This run uses the ASAP7 PDK with modified .lib files. The gates' delay, capacitance and power values were changed, so the results differ from those of the original ASAP7. The other PDK files (.lef, .gds, wire RC) are unchanged.

### config.mk
export PLATFORM = asap7
export DESIGN_NAME = sif_frame_rx
export DESIGN_NICKNAME = d
export VERILOG_FILES = /design/src/rtl/sif_pkg.sv /design/src/rtl/sif_fifo.sv /design/src/rtl/sif_frame_rx.sv
export SDC_FILE = /design/constraint.sdc
export NUM_CORES = 1
export LEC_CHECK = 0
export BUFFER_PORTS_ARGS = -buffer_cell BUFx2_ASAP7_75t_R
export CAP_MARGIN = 20
export CORE_ASPECT_RATIO = 0.9
export CORE_MARGIN = 0.5
export CORE_UTILIZATION = 50
export CORNER = TC
export CTS_CLUSTER_DIAMETER = 20
export DETAILED_ROUTE_END_ITERATION = 10
export PLACE_DENSITY = 0.8
export SLEW_MARGIN = 20
export SYNTH_ARGS = -nofsm -noshare
export SYNTH_HDL_FRONTEND = slang
export SYNTH_SLANG_ARGS = --single-unit
export TC_NLDM_LIB_FILES = /design/modified/asap7sc7p5t_AO_RVT_TT_nldm_211120.lib /design/modified/asap7sc7p5t_INVBUF_RVT_TT_nldm_220122.lib /design/modified/asap7sc7p5t_OA_RVT_TT_nldm_211120.lib /design/modified/asap7sc7p5t_SIMPLE_RVT_TT_nldm_211120.lib /design/modified/asap7sc7p5t_SEQ_RVT_TT_nldm_220123.lib
### constraint.sdc
# times in ps, capacitances in fF
create_clock -name clk -period 290 [get_ports clk]
set_input_delay 29 -clock clk [delete_from_list [all_inputs] [get_ports clk]]
set_output_delay 29 -clock clk [all_outputs]
set_load 1 [all_outputs]
### src/rtl/sif_pkg.sv
// Shared types and line-level constants for the serial frame receiver.
package sif_pkg;

   typedef enum logic [1:0] {
      IDLE = 2'd0,
      DATA = 2'd1,
      STOP = 2'd2
   } sif_rx_state_e;

   localparam logic SIF_START_BIT = 1'b1;
   localparam logic SIF_STOP_BIT  = 1'b0;
   localparam logic SIF_IDLE_LVL  = 1'b0;

endpackage

### src/rtl/sif_fifo.sv
// Small synchronous FIFO with first-word-fall-through read data.
// A push while full is accepted only when a pop frees a slot in the same cycle.
module sif_fifo #(
   parameter int WIDTH = 8,
   parameter int DEPTH = 4
) (
   input  logic                       clk,
   input  logic                       rst_n,
   input  logic                       i_push,
   input  logic [WIDTH-1:0]           i_wdata,
   input  logic                       i_pop,
   output logic [WIDTH-1:0]           o_rdata,
   output logic                       o_full,
   output logic                       o_empty,
   output logic [$clog2(DEPTH+1)-1:0] o_count
);

   localparam int PTR_W = $clog2(DEPTH);
   localparam int CNT_W = $clog2(DEPTH+1);

   logic [WIDTH-1:0] r_mem [DEPTH];
   logic [PTR_W-1:0] r_wr_ptr;
   logic [PTR_W-1:0] r_rd_ptr;
   logic [CNT_W-1:0] r_count;
   logic             w_do_push;
   logic             w_do_pop;

   assign o_empty   = (r_count == '0);
   assign o_full    = (r_count == CNT_W'(DEPTH));
   assign o_count   = r_count;
   assign o_rdata   = r_mem[r_rd_ptr];
   assign w_do_pop  = i_pop && !o_empty;
   assign w_do_push = i_push && (!o_full || w_do_pop);

   // Storage, pointers (natural power-of-2 wrap) and occupancy count.
   always_ff @(posedge clk or negedge rst_n) begin
      if (!rst_n) begin
         for (int i = 0; i < DEPTH; i++) r_mem[i] <= '0;
         r_wr_ptr <= '0;
         r_rd_ptr <= '0;
         r_count  <= '0;
      end else begin
         if (w_do_push) begin
            r_mem[r_wr_ptr] <= i_wdata;
            r_wr_ptr        <= r_wr_ptr + PTR_W'(1);
         end
         if (w_do_pop) r_rd_ptr <= r_rd_ptr + PTR_W'(1);
         r_count <= r_count + CNT_W'(w_do_push) - CNT_W'(w_do_pop);
      end
   end

endmodule

### src/rtl/sif_frame_rx.sv
// Serial frame receiver: start bit 1, DATA_W bits LSB-first, stop bit 0.
// Good frames are queued in a small FIFO behind a valid/ready port.
module sif_frame_rx
   import sif_pkg::*;
#(
   parameter int DATA_W     = 8,
   parameter int FIFO_DEPTH = 4
) (
   input  logic              clk,
   input  logic              rst_n,
   input  logic              din,
   output logic [DATA_W-1:0] rx_data,
   output logic              rx_valid,
   input  logic              rx_ready,
   output logic              frame_err,
   output logic              ovf,
   input  logic              clr_ovf,
   output logic              busy
);

   localparam int BCNT_W = (DATA_W > 1) ? $clog2(DATA_W) : 1;
   localparam int CNT_W  = $clog2(FIFO_DEPTH+1);
   localparam logic [BCNT_W-1:0] LAST_BIT = BCNT_W'(DATA_W-1);

   sif_rx_state_e     r_state;
   sif_rx_state_e     w_state_nxt;
   logic [BCNT_W-1:0] r_bit_cnt;
   logic [DATA_W-1:0] r_shreg;
   logic              r_frame_err;
   logic              r_ovf;
   logic              w_push;
   logic              w_bad_stop;
   logic              w_pop;
   logic              w_full;
   logic              w_empty;
   logic [CNT_W-1:0]  w_count;
   logic              w_overflow;

   assign rx_valid   = (w_count != '0);
   assign w_pop      = rx_ready && !w_empty;
   assign w_overflow = w_push && w_full && !w_pop;
   assign frame_err  = r_frame_err;
   assign ovf        = r_ovf;
   assign busy       = (r_state != IDLE);

   // State register.
   always_ff @(posedge clk or negedge rst_n) begin
      if (!rst_n) r_state <= IDLE;
      else        r_state <= w_state_nxt;
   end

   // Next state plus the stop-bit verdict (push good word or flag error).
   always_comb begin
      w_state_nxt = r_state;
      w_push      = 1'b0;
      w_bad_stop  = 1'b0;
      case (r_state)
         IDLE: if (din == SIF_START_BIT) w_state_nxt = DATA;
         DATA: if (r_bit_cnt == LAST_BIT) w_state_nxt = STOP;
         STOP: begin
            // A 1 here is an error, never a fresh start bit.
            w_state_nxt = IDLE;
            if (din == SIF_STOP_BIT) w_push     = 1'b1;
            else                     w_bad_stop = 1'b1;
         end
         default: w_state_nxt = IDLE;
      endcase
   end

   // Bit counter and LSB-first shift register fill.
   always_ff @(posedge clk or negedge rst_n) begin
      if (!rst_n) begin
         r_bit_cnt <= '0;
         r_shreg   <= '0;
      end else if (r_state == IDLE) begin
         r_bit_cnt <= '0;
      end else if (r_state == DATA) begin
         r_shreg[r_bit_cnt] <= din;
         if (r_bit_cnt != LAST_BIT) r_bit_cnt <= r_bit_cnt + BCNT_W'(1);
      end
   end

   // Error pulse and sticky overflow flag; a new overflow beats a clear.
   always_ff @(posedge clk or negedge rst_n) begin
      if (!rst_n) begin
         r_frame_err <= 1'b0;
         r_ovf       <= 1'b0;
      end else begin
         r_frame_err <= w_bad_stop;
         if (w_overflow)   r_ovf <= 1'b1;
         else if (clr_ovf) r_ovf <= 1'b0;
      end
   end

   sif_fifo #(
      .WIDTH (DATA_W),
      .DEPTH (FIFO_DEPTH)
   ) u_fifo (
      .clk     (clk),
      .rst_n   (rst_n),
      .i_push  (w_push),
      .i_wdata (r_shreg),
      .i_pop   (w_pop),
      .o_rdata (rx_data),
      .o_full  (w_full),
      .o_empty (w_empty),
      .o_count (w_count)
   );

endmodule

### asap7_excerpts/config.mk
# From asap7/config.mk (excerpt)
# The design's config.mk overrides what is set with ?=.
export DONT_USE_CELLS          = *x1p*_ASAP7* *xp*_ASAP7*
export DONT_USE_CELLS          += SDF* ICG*
export MIN_ROUTING_LAYER       ?= M2
export MIN_CLK_ROUTING_LAYER   ?= M4
export MAX_ROUTING_LAYER       ?= M7
### asap7_excerpts/tech.lef
# From asap7/lef/asap7_tech_1x_201209.lef (excerpt)
LAYER M2
  TYPE ROUTING ;
  DIRECTION HORIZONTAL ;
  WIDTH 0.018 ;
  PITCH 0.045 0.036 ;
END M2
LAYER M3
  TYPE ROUTING ;
  DIRECTION VERTICAL ;
  PITCH 0.036 ;
  WIDTH 0.018 ;
END M3
LAYER M4
  TYPE ROUTING ;
  DIRECTION HORIZONTAL ;
  PITCH 0.048 ;
  WIDTH 0.024 ;
END M4
LAYER M5
  TYPE ROUTING ;
  DIRECTION VERTICAL ;
  PITCH 0.048 ;
  WIDTH 0.024 ;
END M5
LAYER M6
  TYPE ROUTING ;
  DIRECTION HORIZONTAL ;
  PITCH 0.064 ;
  WIDTH 0.032 ;
END M6
LAYER M7
  TYPE ROUTING ;
  DIRECTION VERTICAL ;
  PITCH 0.064 ;
  WIDTH 0.032 ;
  TYPE ROUTING ;
  DIRECTION VERTICAL ;
END M7
# From asap7/lef/asap7sc7p5t_28_R_1x_220121a.lef (excerpt)
SITE asap7sc7p5t
  CLASS CORE ;
  SIZE 0.054 BY 0.270 ;
END asap7sc7p5t
### asap7_excerpts/setRC.tcl
# From asap7/setRC.tcl (excerpt)
# Resistance in kohm and capacitance in fF, per um of wire. Final timing uses extracted values instead.
set_layer_rc -layer M2 -resistance 4.62311E-02 -capacitance 1.84542E-01
set_layer_rc -layer M3 -resistance 3.63251E-02 -capacitance 1.53955E-01
set_layer_rc -layer M4 -resistance 2.03083E-02 -capacitance 1.89434E-01
set_layer_rc -layer M5 -resistance 1.93005E-02 -capacitance 1.71593E-01
set_layer_rc -layer M6 -resistance 1.18619E-02 -capacitance 1.76146E-01
set_layer_rc -layer M7 -resistance 1.25311E-02 -capacitance 1.47030E-01
set_wire_rc -signal -resistance 3.23151E-02 -capacitance 1.73323E-01
set_wire_rc -clock -resistance 5.13971E-02 -capacitance 1.44549E-01
### asap7_excerpts/modified/cells.lib
/* Modified .lib (not the original ASAP7 values) */
/* An excerpt, not the whole library; the values are the modified ones that the flow read. It holds,
   for a selection of cell families, the type with the most total area after synthesis of the first
   run. It also covers part of the worst setup path after layout of the first run. Delay tables are
   given for some arcs of that path, cut to the rows and columns near its slews and loads. Of an
   arc's conditions, only those that set its delay on the path are kept. The other tables are
   samples, cut to their first index points. Units and nominal conditions, the same in each file,
   are given once. Everything else is left out. */
/* /design/modified/asap7sc7p5t_AO_RVT_TT_nldm_211120.lib (modified) */
library (asap7sc7p5t_AO_RVT_TT_nldm_211120) {
  delay_model : table_lookup;
  capacitive_load_unit (1,ff);
  leakage_power_unit : "1pW";
  time_unit : "1ps";
  voltage_unit : "1V";
  input_threshold_pct_fall : 50;
  input_threshold_pct_rise : 50;
  nom_voltage : 0.7;
  output_threshold_pct_fall : 50;
  output_threshold_pct_rise : 50;
  slew_lower_threshold_pct_fall : 10;
  slew_lower_threshold_pct_rise : 10;
  slew_upper_threshold_pct_fall : 90;
  slew_upper_threshold_pct_rise : 90;
  lu_table_template (delay_template_7x7_x1) {
    variable_1 : input_net_transition;
    variable_2 : total_output_net_capacitance;
  }
  power_lut_template (power_template_7x7_x1) {
    variable_1 : input_transition_time;
    variable_2 : total_output_net_capacitance;
  }
  cell (AO21x1_ASAP7_75t_R) {
    area : 0.08748;
    pin (Y) {
      direction : output;
      function : "(A1 * A2) + (B)";
      timing () {
        related_pin : "B";
        timing_sense : positive_unate;
        timing_type : combinational;
        when : "(!A1 * A2)";
        cell_fall (delay_template_7x7_x1) {
          index_1 ("5, 10");
          index_2 ("0.72, 1.44");
          values ( \
            "17.0642, 19.5662", \
            "18.0879, 20.5901" \
          );
        }
      }
    }
    pin (A1) {
      direction : input;
      capacitance : 0.617188;
    }
    pin (A2) {
      direction : input;
      capacitance : 0.632722;
    }
    pin (B) {
      direction : input;
      capacitance : 0.633518;
    }
  }
  cell (AOI21x1_ASAP7_75t_R) {
    area : 0.11664;
    leakage_power () {
      value : 99.028;
    }
    pin (Y) {
      direction : output;
      function : "(!A1 * !B) + (!A2 * !B)";
      internal_power () {
        related_pin : "B";
        when : "(!A1 * !A2)";
        rise_power (power_template_7x7_x1) {
          index_1 ("5, 10");
          index_2 ("0.36, 0.72, 1.44");
          values ( \
            "0.314535, 0.319429, 0.325401", \
            "0.307411, 0.313498, 0.319005" \
          );
        }
      }
    }
    pin (A1) {
      direction : input;
      capacitance : 1.2349;
    }
    pin (A2) {
      direction : input;
      capacitance : 1.06925;
    }
    pin (B) {
      direction : input;
      capacitance : 1.25915;
    }
  }
}
/* /design/modified/asap7sc7p5t_INVBUF_RVT_TT_nldm_220122.lib (modified) */
library (asap7sc7p5t_INVBUF_RVT_TT_nldm_211120) {
  lu_table_template (delay_template_7x7_x1) {
    variable_1 : input_net_transition;
    variable_2 : total_output_net_capacitance;
  }
  cell (BUFx2_ASAP7_75t_R) {
    area : 0.0729;
    pin (Y) {
      direction : output;
      function : "A";
      timing () {
        related_pin : "A";
        timing_sense : positive_unate;
        timing_type : combinational;
        cell_fall (delay_template_7x7_x1) {
          index_1 ("5, 10");
          index_2 ("1.44, 2.88, 5.76");
          values ( \
            "11.8202, 13.7713, 17.1395", \
            "12.8988, 14.8638, 18.2324" \
          );
        }
      }
    }
    pin (A) {
      direction : input;
      capacitance : 0.496879;
    }
  }
  cell (BUFx3_ASAP7_75t_R) {
    area : 0.08748;
    pin (Y) {
      direction : output;
      function : "A";
      timing () {
        related_pin : "A";
        timing_sense : positive_unate;
        timing_type : combinational;
        cell_rise (delay_template_7x7_x1) {
          index_1 ("80, 160");
          index_2 ("5.76, 11.52");
          values ( \
            "25.3172, 30.3761", \
            "31.5931, 36.6635" \
          );
        }
      }
    }
    pin (A) {
      direction : input;
      capacitance : 0.585519;
    }
  }
  cell (BUFx6f_ASAP7_75t_R) {
    area : 0.1458;
    leakage_power () {
      value : 245.563;
    }
    pin (Y) {
      direction : output;
      function : "A";
    }
    pin (A) {
      direction : input;
      capacitance : 1.11867;
    }
  }
  cell (INVx1_ASAP7_75t_R) {
    area : 0.04374;
    leakage_power () {
      value : 41.4386;
    }
    pin (Y) {
      direction : output;
      function : "!A";
      timing () {
        related_pin : "A";
        timing_sense : negative_unate;
        timing_type : combinational;
        cell_rise (delay_template_7x7_x1) {
          index_1 ("5, 10");
          index_2 ("0.72, 1.44, 2.88");
          values ( \
            "4.28243, 6.10158, 9.65681", \
            "5.3936, 7.20186, 10.734" \
          );
        }
      }
    }
    pin (A) {
      direction : input;
      capacitance : 0.712917;
    }
  }
}
/* /design/modified/asap7sc7p5t_OA_RVT_TT_nldm_211120.lib (modified) */
library (asap7sc7p5t_OA_RVT_TT_nldm_211120) {
  lu_table_template (delay_template_7x7_x1) {
    variable_1 : input_net_transition;
    variable_2 : total_output_net_capacitance;
  }
  cell (OA211x2_ASAP7_75t_R) {
    area : 0.11664;
    pin (Y) {
      direction : output;
      function : "(A1 * B * C) + (A2 * B * C)";
      timing () {
        related_pin : "B";
        timing_sense : positive_unate;
        timing_type : combinational;
        when : "(A1 * A2 * C)";
        cell_fall (delay_template_7x7_x1) {
          index_1 ("5, 10");
          index_2 ("1.44, 2.88, 5.76");
          values ( \
            "17.8959, 19.9405, 23.2189", \
            "18.7861, 20.8478, 24.1068" \
          );
        }
      }
    }
    pin (A1) {
      direction : input;
      capacitance : 0.502735;
    }
    pin (A2) {
      direction : input;
      capacitance : 0.532415;
    }
    pin (B) {
      direction : input;
      capacitance : 0.405626;
    }
    pin (C) {
      direction : input;
      capacitance : 0.416588;
    }
  }
  cell (OA21x2_ASAP7_75t_R) {
    area : 0.10206;
    leakage_power () {
      value : 160.04;
    }
    pin (Y) {
      direction : output;
      function : "(A1 * B) + (A2 * B)";
    }
    pin (A1) {
      direction : input;
      capacitance : 0.571325;
    }
    pin (A2) {
      direction : input;
      capacitance : 0.602438;
    }
    pin (B) {
      direction : input;
      capacitance : 0.589834;
    }
  }
}
/* /design/modified/asap7sc7p5t_SIMPLE_RVT_TT_nldm_211120.lib (modified) */
library (asap7sc7p5t_SIMPLE_RVT_TT_nldm_211120) {
  lu_table_template (delay_template_7x7_x1) {
    variable_1 : input_net_transition;
    variable_2 : total_output_net_capacitance;
  }
  power_lut_template (power_template_7x7_x1) {
    variable_1 : input_transition_time;
    variable_2 : total_output_net_capacitance;
  }
  cell (AND4x1_ASAP7_75t_R) {
    area : 0.10206;
    leakage_power () {
      value : 80.1512;
    }
    pin (Y) {
      direction : output;
      function : "(A * B * C * D)";
      timing () {
        related_pin : "A";
        timing_sense : positive_unate;
        timing_type : combinational;
        cell_rise (delay_template_7x7_x1) {
          index_1 ("5, 10, 20");
          index_2 ("0.72, 1.44");
          values ( \
            "12.9439, 14.9714", \
            "13.4987, 15.5435", \
            "14.7831, 16.8083" \
          );
        }
      }
      internal_power () {
        related_pin : "D";
        rise_power (power_template_7x7_x1) {
          index_1 ("5, 10");
          index_2 ("0.72, 1.44, 2.88");
          values ( \
            "0.0985047, 0.101992, 0.106549", \
            "0.0953925, 0.0987829, 0.103264" \
          );
        }
      }
    }
    pin (A) {
      direction : input;
      capacitance : 0.671921;
    }
    pin (B) {
      direction : input;
      capacitance : 0.624349;
    }
    pin (C) {
      direction : input;
      capacitance : 0.620714;
    }
    pin (D) {
      direction : input;
      capacitance : 0.64159;
    }
  }
  cell (FAx1_ASAP7_75t_R) {
    area : 0.20412;
    leakage_power () {
      value : 118.826;
    }
    pin (CON) {
      direction : output;
      function : "(!A * !B) + (!A * !CI) + (!B * !CI)";
      timing () {
        related_pin : "A";
        timing_sense : negative_unate;
        timing_type : combinational;
        cell_rise (delay_template_7x7_x1) {
          index_1 ("5, 10, 20");
          index_2 ("0.72, 1.44, 2.88");
          values ( \
            "11.4633, 14.826, 21.5146", \
            "12.4181, 15.8129, 22.4934", \
            "14.1267, 17.5173, 24.2243" \
          );
        }
      }
    }
    pin (SN) {
      direction : output;
      function : "(A * B * !CI) + (A * !B * CI) + (!A * B * CI) + (!A * !B * !CI)";
    }
    pin (A) {
      direction : input;
      capacitance : 1.47984;
    }
    pin (B) {
      direction : input;
      capacitance : 1.61734;
    }
    pin (CI) {
      direction : input;
      capacitance : 1.21051;
    }
  }
  cell (NAND2x1_ASAP7_75t_R) {
    area : 0.08748;
    leakage_power () {
      value : 46.5301;
    }
    pin (Y) {
      direction : output;
      function : "(!A) + (!B)";
      timing () {
        related_pin : "B";
        timing_sense : negative_unate;
        timing_type : combinational;
        cell_fall (delay_template_7x7_x1) {
          index_1 ("20, 40");
          index_2 ("0.72, 1.44");
          values ( \
            "7.15106, 9.17616", \
            "9.03259, 11.8294" \
          );
        }
      }
    }
    pin (A) {
      direction : input;
      capacitance : 0.792146;
    }
    pin (B) {
      direction : input;
      capacitance : 0.792265;
    }
  }
  cell (NOR2x1_ASAP7_75t_R) {
    area : 0.08748;
    leakage_power () {
      value : 44.3139;
    }
    pin (Y) {
      direction : output;
      function : "(!A * !B)";
      timing () {
        related_pin : "A";
        timing_sense : negative_unate;
        timing_type : combinational;
        cell_rise (delay_template_7x7_x1) {
          index_1 ("5, 10");
          index_2 ("0.72, 1.44");
          values ( \
            "8.07165, 10.5117", \
            "9.37932, 11.8386" \
          );
        }
      }
    }
    pin (A) {
      direction : input;
      capacitance : 0.881197;
    }
    pin (B) {
      direction : input;
      capacitance : 0.895118;
    }
  }
  cell (OR5x1_ASAP7_75t_R) {
    area : 0.11664;
    leakage_power () {
      value : 43.7886;
    }
    pin (Y) {
      direction : output;
      function : "(A) + (B) + (C) + (D) + (E)";
      timing () {
        related_pin : "A";
        timing_sense : positive_unate;
        timing_type : combinational;
        cell_rise (delay_template_7x7_x1) {
          index_1 ("5, 10, 20");
          index_2 ("0.72, 1.44, 2.88");
          values ( \
            "8.76689, 10.4823, 13.6329", \
            "9.68464, 11.3865, 14.5278", \
            "11.4387, 13.1279, 16.2576" \
          );
        }
      }
    }
    pin (A) {
      direction : input;
      capacitance : 0.485661;
    }
    pin (B) {
      direction : input;
      capacitance : 0.441487;
    }
    pin (C) {
      direction : input;
      capacitance : 0.439926;
    }
    pin (D) {
      direction : input;
      capacitance : 0.440518;
    }
    pin (E) {
      direction : input;
      capacitance : 0.475587;
    }
  }
  cell (TIEHIx1_ASAP7_75t_R) {
    area : 0.04374;
    leakage_power () {
      value : 0.771613;
    }
    pin (H) {
      direction : output;
      function : "1";
    }
  }
  cell (XNOR2x2_ASAP7_75t_R) {
    area : 0.16038;
    leakage_power () {
      value : 125.365;
    }
    pin (Y) {
      direction : output;
      function : "(A * B) + (!A * !B)";
      timing () {
        related_pin : "A";
        timing_sense : positive_unate;
        timing_type : combinational;
        when : "B";
        cell_rise (delay_template_7x7_x1) {
          index_1 ("5, 10");
          index_2 ("1.44, 2.88, 5.76");
          values ( \
            "18.3222, 21.4143, 26.7245", \
            "19.2882, 22.3799, 27.6912" \
          );
        }
      }
    }
    pin (A) {
      direction : input;
      capacitance : 1.14773;
    }
    pin (B) {
      direction : input;
      capacitance : 1.10961;
    }
  }
}
/* /design/modified/asap7sc7p5t_SEQ_RVT_TT_nldm_220123.lib (modified) */
library (asap7sc7p5t_SEQ_RVT_TT_nldm_220123) {
  lu_table_template (delay_template_7x7) {
    variable_1 : input_net_transition;
    variable_2 : total_output_net_capacitance;
  }
  power_lut_template (passive_power_template_7x1) {
    variable_1 : input_transition_time;
  }
  cell (DFFASRHQNx1_ASAP7_75t_R) {
    area : 0.37908;
    leakage_power () {
      value : 213.531;
    }
    pin (QN) {
      direction : output;
      function : "IQN";
      timing () {
        related_pin : "CLK";
        timing_sense : non_unate;
        timing_type : rising_edge;
        cell_rise (delay_template_7x7) {
          index_1 ("10, 20, 40, 80");
          index_2 ("11.52, 23.04, 46.08");
          values ( \
            "66.2237, 95.2056, 152.555", \
            "68.3525, 97.2361, 154.778", \
            "71.8515, 100.834, 158.185", \
            "76.8411, 105.805, 163.269" \
          );
        }
      }
    }
    pin (CLK) {
      direction : input;
      capacitance : 0.407351;
      internal_power () {
        when : "(!D * !RESETN * !SETN * !QN)";
        rise_power (passive_power_template_7x1) {
          index_1 ("5, 10, 20");
          values ( \
            "0.269684, 0.266749, 0.26182" \
          );
        }
      }
    }
    pin (D) {
      direction : input;
      capacitance : 0.494278;
    }
    pin (RESETN) {
      direction : input;
      capacitance : 0.651015;
    }
    pin (SETN) {
      direction : input;
      capacitance : 0.949916;
    }
    ff (IQN,IQNN) {
      clear : "!SETN";
      clocked_on : "CLK";
      next_state : "!D";
      preset : "!RESETN";
    }
  }
}
# results with the modified .lib
* The excerpt's cells in the synthesized netlist of the first run *
instances and area
  cell              count  area of all instances (µm²)
  DFFASRHQNx1       54     20.470
  AOI21x1           26     3.033
  AO21x1            25     2.187
  AND4x1            17     1.735
  INVx1             38     1.662
  OA21x2            16     1.633
  BUFx6f            11     1.604
  NAND2x1           18     1.575
  OR5x1             12     1.400
  NOR2x1            15     1.312
  OA211x2           11     1.283
  BUFx2             10     0.729
  XNOR2x2           4      0.642
  BUFx3             5      0.437
  FAx1              1      0.204
  TIEHIx1           1      0.044
  other types (13)  37     3.907
  all cells         301    43.857

* Cell delays on the worst setup path of the routed design of the first run *
With extracted wires. A load is pins plus wire; the timer also models wire resistance, so a delay can differ from the table's value at that load.

start of the path
  kind = register to output
  launch clock arrival = 34.3 ps

arc by arc
  cell         arc        transitions   wire delay to the input (ps)  slew at the input (ps)  output load (fF)  arc delay (ps)  output arrival (ps)
  DFFASRHQNx1  CLK to QN  rise to rise  0.0                           25.4                    18.16             84.1            118.4
  BUFx3        A to Y     rise to rise  3.4                           112.6                   9.46              30.8            152.6
  NAND2x1      B to Y     rise to fall  0.3                           22.5                    0.46              6.6             159.5
  OA211x2      B to Y     fall to fall  0.0                           7.2                     1.14              17.8            177.3
  AO21x1       B to Y     fall to fall  0.2                           7.3                     0.84              17.9            195.4
  BUFx2        A to Y     fall to fall  0.1                           9.4                     1.24              12.5            208.0

at the end point
  arrival time = 208.1 ps
  required time = 261.0 ps
  slack = 52.9 ps

# results with the modified .lib
==> results of run 1 <==
## layer usage
| metal | global-route usage (%) | vias to the layer above |
|---|---|---|
| M1 | - | 1094 |
| M2 | 21.7 | 1608 |
| M3 | 17.5 | 193 |
| M4 | 1.84 | 12 |
| M5 | 1.83 | 0 |
| M6 | 0 | 0 |
| M7 | 0 | - |
## cell usage after synthesis (all sizes together) (4+ instances only)
master     count  area, µm²
OR5           12       1.40
BUF           27       3.03
OA21          16       1.63
AO21          25       2.19
NAND2         18       1.57
AND4          19       1.97
OA211         11       1.28
NOR2          15       1.31
OR4            7      0.714
AND3           5      0.437
AOI21         26       3.03
AND5          10       1.17
XNOR2          4      0.642
INV           41       1.88
DFFASRHQN     54       20.5
## area by class of cell
class / instances / area [µm²] / area share (%)
sequential: 54 / 20.5 / 43.7
multi-input combinational: 178 / 18.4 / 39.3
tie: 54 / 2.36 / 5.04
inverter: 41 / 1.88 / 4.01
tap: 64 / 1.87 / 3.98
timing repair buffer: 18 / 1.33 / 2.83
clock buffer: 6 / 0.539 / 1.15
## report_power, final
group	switching, mW	internal [mW]	leakage, nW
Clock	0.0569	0.0264	0.348
Sequential	0.125	0.317	7.33
Combinational	0.188	0.225	15.0
## worst min path at each step
stage | startpoint | end | slack [ps] | cells past startpoint
after floorplan | rst_n | frame_err | 16 | 0
after global placement | ovf | ovf | 34 | 1
after detailed placement | ovf | ovf | 34 | 1
after CTS | clr_ovf | ovf | 5 | 3
after global routing | clr_ovf | ovf | 4 | 3
final | clr_ovf | ovf | 6 | 3
## flip-flops by register name (all words and copies together), names as in the netlist
register / cells
u_fifo.r_mem: 32
frame_err: 1
r_bit_cnt: 3
r_state: 2
r_shreg: 8
ovf: 1
u_fifo.r_wr_ptr: 2
u_fifo.o_count: 3
u_fifo.r_rd_ptr: 2
## worst max-delay path: cells and delay by family (launching register included)
kind / cells / cell delay, ps
AO/OA/AOI/OAI: 2 / 36
buffers and inverters: 2 / 43
flip-flops: 1 / 84
AND/OR/NAND/NOR: 1 / 7
## through the flow
step | util [%] | cell area (µm²) | worst slack, ps | cells | hold WS, ps
final | 55.2 | 46.9 | 52.9 | 415 | 5.91
after global routing | 55.2 | 46.9 | 45.9 | 415 | 3.95
after CTS | 55.2 | 46.9 | 53.6 | 415 | 4.98
after detailed placement | 54.5 | 46.3 | 85.0 | 408 | 33.6
after global placement | 54.5 | 46.3 | 92.5 | 408 | 34.4
after floorplan | - | 46.2 | 118 | 354 | 15.7
## kinds of logic after synthesis
kind of cell / count (synthesis) / share of synthesized area, %
compound gates: 79 / 18.9
xor+xnor: 4 / 1.46
fa+ha+maj: 1 / 0.465
buf+inv: 68 / 11.2
flops: 54 / 46.7
other cells: 1 / 0.0997
simple gates: 94 / 21.2
==> run summary, run 1 <==
Clk pin slew, worst setup/hold paths -> 25 ps
Max VDD drop -> 5780 µV
CP Launch Type -> flop
Cell Pwr Density -> 20000 nW/µm²
RSZ-0062 raised after global routing -> false
signal arrival time at the worst endpoint -> 208 ps
top sig layer -> M5
ratio of cells with drive above 1 in the final layout -> 18.5%
die footprint -> 107 µm²
total negative slack -> 0 ps
Fin. Hold Viols -> 0
Rows -> 32
Mapped Area -> 43.9 µm²
Distinct cells, synth -> 29
CP endpoint kind -> output port
Worst EP required -> 261 ps
# DRC -> 0
final worst-path cycle share -> 81.8%
Clock Latency Late Sink -> 34 ps
sequential share of the synthesized area -> 46.7%
M3 wire len -> 378 µm
postcts setup bufs -> 0
number of hold buffers added after CTS -> 1
CP max stage delay -> 84 ps
M2 WL -> 279 µm
initial core utilization -> 51.6%
post-CTS sizing -> 0
WL per Instance -> 1.78 µm
final setup violation count -> 0
core area -> 84.9 µm²
diode count -> 0
Inserted Clock Buffers -> 5
global-route usage over all layers -> 8.76%
Reg2Reg Depth -> 6
total power -> 0.938 mW
synthesis-to-finish area growth -> 6.88%
total grt overflow -> 0
largest net degree at the start of global routing -> 55
worst r2r src -> r_state[0]
fillers -> 427
commonest non-fill, non-tap cells in the layout -> DFFASRHQNx1 (54), TIEHIx1 (54), INVx1 (38)
Root Driver -> BUFx2
Post-Synthesis Cells -> 301
Worst-Margin Slew -> 141 ps
Leak -> 22.7 nW
first-pass GRT wire length -> 1230 µm
crit path from -> u_fifo.r_rd_ptr[1]
clock sinks -> 54
#FFs+latches synth -> 54
Critical Path End -> rx_data[6]
Synth async-reset ratio -> 100%
reg-to-reg slack, setup -> 79 ps
top_reg_cell synth -> DFFASRHQNx1
Crit Reg-Reg Endpoint -> u_fifo.o_count[2]
vias in the first global route -> 2577
CP max stage cell -> DFFASRHQNx1
number of port buffers -> 16
worst path cell trace -> BUFx3 -> NAND2x1 -> OA211x2 -> AO21x1 -> BUFx2
H-tree depth -> 2
Syn Area/Cell -> 0.146 µm²
Pre-antenna DRT Iters -> 4
status -> finished clean
Yosys Warn Count -> 1
max-slew violation count -> 0
DR WL M4 -> 71 µm
final WL -> 738 µm
CTS tree -> built
crit path time final -> 237 ps
Vias -> 2907
I/O pin cnt -> 17
DRT antenna net count -> 0
HP Class -> primary input to flop
DP HPWL -> 541 µm
Max transition margin -> 56.0%
DRT iter0 DRCs -> 71
Final Skew -> 2.97 ps
fin nets -> 358
width of the chip -> 10.9 µm
Die H -> 9.89 µm
routed vias/inst -> 7.00
gpl congestion -> 0.550
WS Path Type -> flop to output port
number of max-cap violations -> 0
worst-case clock buffer depth -> 2
top achievable clock speed -> 4220 MHz
Crit Path Max Fanout -> 21
No activity file was read; power rests on OpenSTA's default activity.
==> inputs of run 2 (changes only) <==
--- a/config.mk
+++ b/config.mk
@@ -5,6 +5,7 @@
 export SDC_FILE = /design/constraint.sdc
 export NUM_CORES = 1
 export LEC_CHECK = 0
+export ABC_AREA = 1
 export BUFFER_PORTS_ARGS = -buffer_cell BUFx2_ASAP7_75t_R
 export CAP_MARGIN = 20
 export CORE_ASPECT_RATIO = 0.9
@@ -13,7 +14,7 @@
 export CORNER = TC
 export CTS_CLUSTER_DIAMETER = 20
 export DETAILED_ROUTE_END_ITERATION = 10
-export PLACE_DENSITY = 0.8
+export PLACE_DENSITY = 0.83
 export SLEW_MARGIN = 20
 export SYNTH_ARGS = -nofsm -noshare
 export SYNTH_HDL_FRONTEND = slang
==> constraint.sdc (replaced) <==
# times in ps, capacitances in fF
create_clock -name clk -period 200 [get_ports clk]
set_input_delay 20 -clock clk [delete_from_list [all_inputs] [get_ports clk]]
set_output_delay 20 -clock clk [all_outputs]
set_load 1 [all_outputs]
# results with the modified .lib
==> run 2 against run 1 <==
Net effect:
- area after synthesis up 1.6%
- routed wire length shrank 3.9%
- worst hold slack worse by 1.9 ps
- power rose by 54%
- non-clock buffer count up 4
- final cell count is 3.1% higher
- clock skew up 0.86 ps
- clock power is 78% higher
- register-to-register slack worse by 48 ps
- count of clock-buffer cells in the layout rose by 1
- first-iteration DRC count fell by 59%
- critical path type unchanged
- critical endpoint unchanged
==> run summary, run 2 <==
vias in the first global route -> 2507 (was 2577)
HP Start -> din (was clr_ovf)
total power -> 1.44 mW (was 0.938 mW)
commonest non-fill, non-tap cell in the layout -> OAI21x1
signal arrival time at the worst endpoint -> 159 ps (was 208 ps)
total grt overflow -> 0 (unchanged)
sequential share of the synthesized area -> 45.9% (was 46.7%)
number of port buffers -> 16 (unchanged)
P_sw -> 0.610 mW (was 0.370 mW)
Synth async-reset ratio -> 100% (unchanged)
CP Launch Type -> flop (unchanged)
Root Driver -> BUFx2 (unchanged)
die footprint -> 109 µm² (was 107 µm²)
Comb power frac -> 49.5% (was 44.1%)
top-count cell post-synth -> OAI21x1 (was DFFASRHQNx1)
Cell Pwr Density -> 29500 nW/µm² (was 20000 nW/µm²)
core area -> 88.0 µm² (was 84.9 µm²)
Multi-input gate area -> 19.3 µm² (was 18.4 µm²)
top_reg_cell synth -> DFFASRHQNx1 (unchanged)
sequential share of power -> 40.2% (was 47.1%)
PnR worst setup slack -> 21.2 ps (was 52.9 ps)
pre-CTS setup slack -> 38.8 ps (was 85.0 ps)
global-route usage over all layers -> 8.44% (was 8.76%)
max reg flops -> 32 (unchanged)
M2 WL -> 283 µm (was 279 µm)
final WL -> 709 µm (was 738 µm)
ratio of cells with drive above 1 in the final layout -> 24.9% (was 18.5%)
P_int -> 0.830 mW (was 0.568 mW)
Crit Path Max Fanout -> 10 (was 21)
Worst-Margin Slew -> 155 ps (was 141 ps)
commonest non-fill, non-tap cells in the layout -> OAI21x1 (72), DFFASRHQNx1 (54), TIEHIx1 (54) (was DFFASRHQNx1 (54), TIEHIx1 (54), INVx1 (38))
top achievable clock speed -> 5590 MHz
WS Path Type -> flop to output port (unchanged)
hold slack -> 3.97 ps (was 5.91 ps)
status -> finished clean (unchanged)
DP HPWL -> 513 µm (was 541 µm)
net switching share of the total power -> 42.4% (was 39.4%)
Leak -> 24.2 nW (was 22.7 nW)
placed insts -> 419 (was 408)
first-pass GRT wire length -> 1190 µm (was 1230 µm)
max-slew violation count -> 0 (unchanged)
Post-synth top cells -> OAI21x1 (72), DFFASRHQNx1 (54), INVx1 (46) (was DFFASRHQNx1 (54), INVx1 (38), AOI21x1 (26))
reg-to-reg slack, setup -> 32 ps (was 79 ps)
Top reg by flops -> u_fifo.r_mem (unchanged)
clock power share -> 10.3% (was 8.9%)
gpl congestion -> 0.556 (was 0.550)
largest area contributor in the netlist -> DFFASRHQNx1 (unchanged)
clock sinks -> 54 (unchanged)
crit path time final -> 179 ps
Vias -> 2716 (was 2907)
postcts setup bufs -> 0 (unchanged)
RSZ-0062 raised after global routing -> false (unchanged)
Mapped Area -> 44.6 µm² (was 43.9 µm²)
DRT antenna net count -> 0 (unchanged)
Pre-antenna DRT Iters -> 2 (was 4)
initial core utilization -> 50.6% (was 51.6%)
Reg2Reg Depth -> 6 (unchanged)
total negative slack -> 0 ps (unchanged)
synthesis-to-finish area growth -> 9.49% (was 6.88%)
final worst-path cycle share -> 89.4%
routed vias/inst -> 6.35 (was 7.00)
H-tree depth -> 2 (unchanged)
Yosys Warn Count -> 1 (unchanged)
Syn Area/Cell -> 0.147 µm² (was 0.146 µm²)
Fin. Hold Viols -> 0 (unchanged)
DR WL M4 -> 64 µm (was 71 µm)
DRT iter0 DRCs -> 29 (was 71)
Max transition margin -> 51.7% (was 56.0%)
Min-Delay Endpoint -> frame_err (was ovf)
Clock Latency Late Sink -> 35 ps (was 34 ps)
Final Skew -> 3.83 ps (was 2.97 ps)
Max VDD drop -> 8300 µV (was 5780 µV)
Largest regs -> u_fifo.r_mem: 32 flops, r_shreg: 8 flops (unchanged)
Hold Crit Depth -> 2 (was 3)
top sig layer -> M5 (unchanged)
Clk pin slew, worst setup/hold paths -> 27 ps (was 25 ps)
width of the chip -> 11.0 µm (was 10.9 µm)
#FFs+latches synth -> 54 (unchanged)
number of max-cap violations -> 0 (unchanged)
HP Class -> primary input to flop (unchanged)
CTS tree -> built (unchanged)
Worst EP required -> 180 ps (was 261 ps)
Inserted Clock Buffers -> 5 (unchanged)
Distinct cells, synth -> 27 (was 29)
Crit Reg-Reg Endpoint -> u_fifo.r_mem[25] (was u_fifo.o_count[2])
register area -> 20.5 µm² (unchanged)
Yosys top cell area share -> 45.9% (was 46.7%)
Die H -> 9.96 µm (was 9.89 µm)
diode count -> 0 (unchanged)
M3 wire len -> 353 µm (was 378 µm)
CP endpoint kind -> output port (unchanged)
I/O pin cnt -> 17 (unchanged)
WL per Instance -> 1.66 µm (was 1.78 µm)
fin nets -> 368 (was 358)
Post-Synthesis Cells -> 303 (was 301)
worst-case clock buffer depth -> 2 (unchanged)
Rows -> 33 (was 32)
fillers -> 440 (was 427)
largest net degree at the start of global routing -> 55 (unchanged)
# DRC -> 0 (unchanged)
non-filler cells, final -> 428 (was 415)
final setup violation count -> 0 (unchanged)
dominant cells by area after synthesis -> DFFASRHQNx1 (46%), OAI21x1 (19%), OA21x2 (8.2%) (was DFFASRHQNx1 (47%), AOI21x1 (6.9%), AO21x1 (5.0%))
worst r2r src -> r_state[1] (was r_state[0])
## run 2: cell types whose count changed after synthesis, sizes merged, moves of 11 or more
cell / before / now
OA21: 16 / 36
OR5: 12 / 0
OAI21: 0 / 72
AO21: 25 / 1
OA211: 11 / 0
AOI21: 26 / 1
AND4: 19 / 0
## run 2: kinds of logic (layout without fill, tap and decap cells)
logic type,after synthesis,after routing,synth area share (%)
AO/OA/AOI/OAI,111,111,27.9
AND/OR/NAND/NOR,57,57,12.7
buffers and inverters,73,79,10.7
XOR/XNOR,6,6,2.22
other,1,54,0.0981
adder cells (fa/ha/maj),1,1,0.458
flip-flops,54,54,45.9
## run 2: layout make-up
class / instances / share of cell area, %
sequential: 54 / 41.9
clock buffer: 7 / 1.58
inverter: 50 / 4.78
multi-input combinational: 175 / 39.5
tie: 54 / 4.84
timing repair buffer: 22 / 3.41
tap: 66 / 3.94
## run 2: power groups by stage
stage	registers, mW	clock network, mW	logic (mW)
2_1_floorplan	0.494	0	0.738
3_3_place_gp	0.583	0	0.702
3_5_place_dp	0.587	0	0.712
4_1_cts	0.578	0.149	0.714
5_1_grt	0.588	0.156	0.750
6_report	0.579	0.148	0.713
## run 2: timing repair
item	CTS	global route
hold endpoints to repair	1	0
hold buffers	2	0
gates resized for setup	0	0
## run 2: worst max-delay path: stages, from the launching register on
cell         delay, ps
DFFASRHQNx1         37
BUFx3               18
INVx1               23
OA21x2              14
OA21x2              11
NOR2x1               7
BUFx2               12
## run 2: through the flow
step                      util (%)  cell area [µm²]
after floorplan                  -             46.9
after global placement        54.4             47.9
after detailed placement      54.4             47.9
after global routing          55.4             48.8
final                         55.4             48.8
after CTS                     55.4             48.8
## run 2: layer usage
metal	global-route usage, %	vias to the layer above
M7	0	-
M2	21.4	1543
M4	1.80	11
M5	1.51	0
M6	0	0
M1	-	1017
M3	16.6	145
## run 2: how the worst max path moves through the flow
stage	startpoint	slack, ps	endpoint	cells past startpoint
after floorplan	u_fifo.o_count[1]	43	u_fifo.o_count[2]	8
after global placement	r_state[1]	43	u_fifo.r_mem[30]	6
after detailed placement	r_state[1]	39	u_fifo.r_mem[30]	6
after CTS	u_fifo.r_rd_ptr[0]	21	rx_data[6]	6
after global routing	u_fifo.r_rd_ptr[0]	14	rx_data[6]	6
final	u_fifo.r_rd_ptr[0]	21	rx_data[6]	6
==> inputs of run 3 (changes only) <==
--- a/config.mk
+++ b/config.mk
@@ -12,6 +12,7 @@
 export CORE_MARGIN = 0.5
 export CORE_UTILIZATION = 50
 export CORNER = TC
+export CTS_BUF_LIST = BUFx8_ASAP7_75t_R
 export CTS_CLUSTER_DIAMETER = 20
 export DETAILED_ROUTE_END_ITERATION = 10
 export PLACE_DENSITY = 0.83
# results with the modified .lib
==> run 3 against run 2 <==
Net effect:
- register-to-register slack hardly changed
- largest power group unchanged
- maximum frequency is 4.2% higher
- clock skew is 1.1 ps lower
- worst hold slack worse by 1.7 ps
- die area stayed put
- critical path type unchanged
- count of clock-buffer cells in the layout is 2 lower
- critical endpoint unchanged
- worst setup slack better by 7.1 ps
- power is 1.9% higher
==> run summary, run 3 (same netlist as run 2, synthesis figures left out) <==
worst path cell trace -> BUFx3 -> INVx1 -> OA21x2 -> OA21x2 -> NOR2x1 -> BUFx2 (unchanged)
width of the chip -> 11.0 µm (unchanged)
DR WL M4 -> 63 µm (was 64 µm)
pre-CTS setup slack -> 38.8 ps (unchanged)
vias in the first global route -> 2484 (was 2507)
global-route usage over all layers -> 8.37% (was 8.44%)
Clock Latency Late Sink -> 31 ps (was 35 ps)
largest net degree at the start of global routing -> 55 (unchanged)
Util after Layout -> 55.6% (was 55.4%)
initial core utilization -> 50.6% (unchanged)
status -> finished clean (unchanged)
max reg flops -> 32 (unchanged)
Worst EP required -> 180 ps (about the same)
number of max-cap violations -> 0 (unchanged)
Worst-Margin Slew -> 148 ps (was 155 ps)
worst-case clock buffer depth -> 2 (unchanged)
routed vias/inst -> 6.33 (was 6.35)
CTS tree -> built (unchanged)
most used cell, CP -> OA21x2 (unchanged)
final WL -> 706 µm (was 709 µm)
number of port buffers -> 16 (unchanged)
max-slew violation count -> 0 (unchanged)
sequential share of power -> 39.7% (was 40.2%)
clock power share -> 11.7% (was 10.3%)
WS Path Type -> flop to output port (unchanged)
P_int -> 0.853 mW (was 0.830 mW)
Clk pin slew, worst setup/hold paths -> 13 ps (was 27 ps)
first-pass GRT wire length -> 1190 µm (unchanged)
fillers -> 434 (was 440)
signal arrival time at the worst endpoint -> 152 ps (was 159 ps)
Die H -> 9.96 µm (unchanged)
die footprint -> 109 µm² (unchanged)
placed instance area -> 47.9 µm² (unchanged)
Hold Crit Depth -> 3 (was 2)
Top reg by flops -> u_fifo.r_mem (unchanged)
fin nets -> 367 (was 368)
Top delay family on crit path -> buffers and inverters (unchanged)
core area -> 88.0 µm² (unchanged)
CP bufs+invs -> 3 (unchanged)
post-CTS sizing -> 0 (unchanged)
RSZ-0062 raised after global routing -> false (unchanged)
M2 WL -> 283 µm (unchanged)
reg-to-reg slack, setup -> 33 ps (was 32 ps)
PnR worst setup slack -> 28.3 ps (was 21.2 ps)
HP Class -> primary input to flop (unchanged)
M3 wire len -> 353 µm (unchanged)
final instance area -> 48.9 µm² (was 48.8 µm²)
H-tree depth -> 2 (unchanged)
hold slack -> 2.31 ps (was 3.97 ps)
synthesis-to-finish area growth -> 9.81% (was 9.49%)
Fin. Hold Viols -> 0 (unchanged)
Vias -> 2701 (was 2716)
CP max stage delay -> 34 ps (was 37 ps)
Cell Pwr Density -> 30000 nW/µm² (was 29500 nW/µm²)
CP max stage cell -> DFFASRHQNx1 (unchanged)
net switching share of the total power -> 41.9% (was 42.4%)
DP HPWL -> 513 µm (unchanged)
Reg2Reg Depth -> 6 (unchanged)
Final Skew -> 2.69 ps (was 3.83 ps)
Crit Path Max Fanout -> 10 (unchanged)
commonest non-fill, non-tap cell in the layout -> OAI21x1 (unchanged)
commonest non-fill, non-tap cells in the layout -> OAI21x1 (72), DFFASRHQNx1 (54), TIEHIx1 (54) (unchanged)
CP endpoint kind -> output port (unchanged)
Largest regs -> u_fifo.r_mem: 32 flops, r_shreg: 8 flops (unchanged)
Pre-antenna DRT Iters -> 2 (unchanged)
Inserted Clock Buffers -> 5 (unchanged)
worst r2r src -> r_state[1] (unchanged)
crit path from -> u_fifo.r_rd_ptr[0] (unchanged)
Max VDD drop -> 8270 µV (was 8300 µV)
Max transition margin -> 53.7% (was 51.7%)
Rows -> 33 (unchanged)
# DRC -> 0 (unchanged)
P_sw -> 0.614 mW (was 0.610 mW)
gpl congestion -> 0.556 (unchanged)
DRT antenna net count -> 0 (unchanged)
total negative slack -> 0 ps (unchanged)
top achievable clock speed -> 5830 MHz (was 5590 MHz)
ratio of cells with drive above 1 in the final layout -> 24.7% (was 24.9%)
Leak -> 24.4 nW (was 24.2 nW)
crit path time final -> 172 ps (was 179 ps)
total grt overflow -> 0 (unchanged)
clock sinks -> 54 (unchanged)
Min-Delay Endpoint -> ovf (was frame_err)
DRT iter0 DRCs -> 18 (was 29)
Comb power frac -> 48.6% (was 49.5%)
diode count -> 0 (unchanged)
Root Driver -> BUFx8 (was BUFx2)
Crit Reg-Reg Endpoint -> u_fifo.r_mem[30] (was u_fifo.r_mem[25])
I/O pin cnt -> 17 (unchanged)
CP Launch Type -> flop (unchanged)
final worst-path cycle share -> 85.8% (was 89.4%)
WL per Instance -> 1.65 µm (was 1.66 µm)
HP Start -> clr_ovf (was din)
final setup violation count -> 0 (unchanged)
run 3: cell count changes in the layout (fill, tap and decap cells not counted):
cell,previous run,this run
BUFx2,23,17
BUFx8,0,5
BUFx10,2,0
INVx2,2,4
run 3: worst reg2reg max path, stage by stage (launching register included):
cell and delay, ps:
DFFASRHQNx1 50, INVx1 14, AND3x4 16, NAND2x2 9, BUFx3 23, OR2x2 34, OAI21x1 9
run 3: final cells by class:
type	count	area [µm²]	share of cell area [%]
clock buffers	5	0.875	1.79
clock inverters	2	0.117	0.238
inverters	50	2.33	4.77
multi-input cells	175	19.3	39.4
flip-flops and latches	54	20.5	41.8
well taps	66	1.92	3.93
tie cells	54	2.36	4.83
repair buffers	21	1.59	3.25
run 3: how the worst max path moves through the flow:
stage | cells after the start | to | slack, ps
floorplan | 8 | u_fifo.o_count[2] | 43
finish | 6 | rx_data[6] | 28
global placement | 6 | u_fifo.r_mem[30] | 43
CTS | 6 | rx_data[6] | 28
global route | 6 | rx_data[6] | 22
detailed placement | 6 | u_fifo.r_mem[30] | 39
run 3: power groups by stage:
stage | Sequential (mW) | Combinational, mW | Clock, mW
6_report | 0.583 | 0.713 | 0.171
4_1_cts | 0.582 | 0.714 | 0.172
3_5_place_dp | 0.587 | 0.712 | 0
5_1_grt | 0.592 | 0.750 | 0.180
3_3_place_gp | 0.583 | 0.702 | 0
2_1_floorplan | 0.494 | 0.738 | 0
run 3: layer usage:
layer / global-route usage, % / part of all wire [%] / vias up
M7: 0 / 0 / -
M6: 0 / 0 / 0
M5: 1.16 / 0.71 / 0
M4: 2.02 / 8.9 / 10
M3: 16.4 / 50 / 151
M2: 21.4 / 40 / 1525
M1: - / - / 1015
run 3: through the flow:
stage               total power [mW]  std cells
floorplan                       1.23        356
global placement                1.28        419
detailed placement              1.30        419
CTS                             1.47        427
global route                    1.52        427
finish                          1.47        427
run 3: repair_timing:
item                                   4_1_cts  5_1_grt
endpoints found under the hold margin        1        0
hold buffers                                 1        0
setup buffers                                0        0
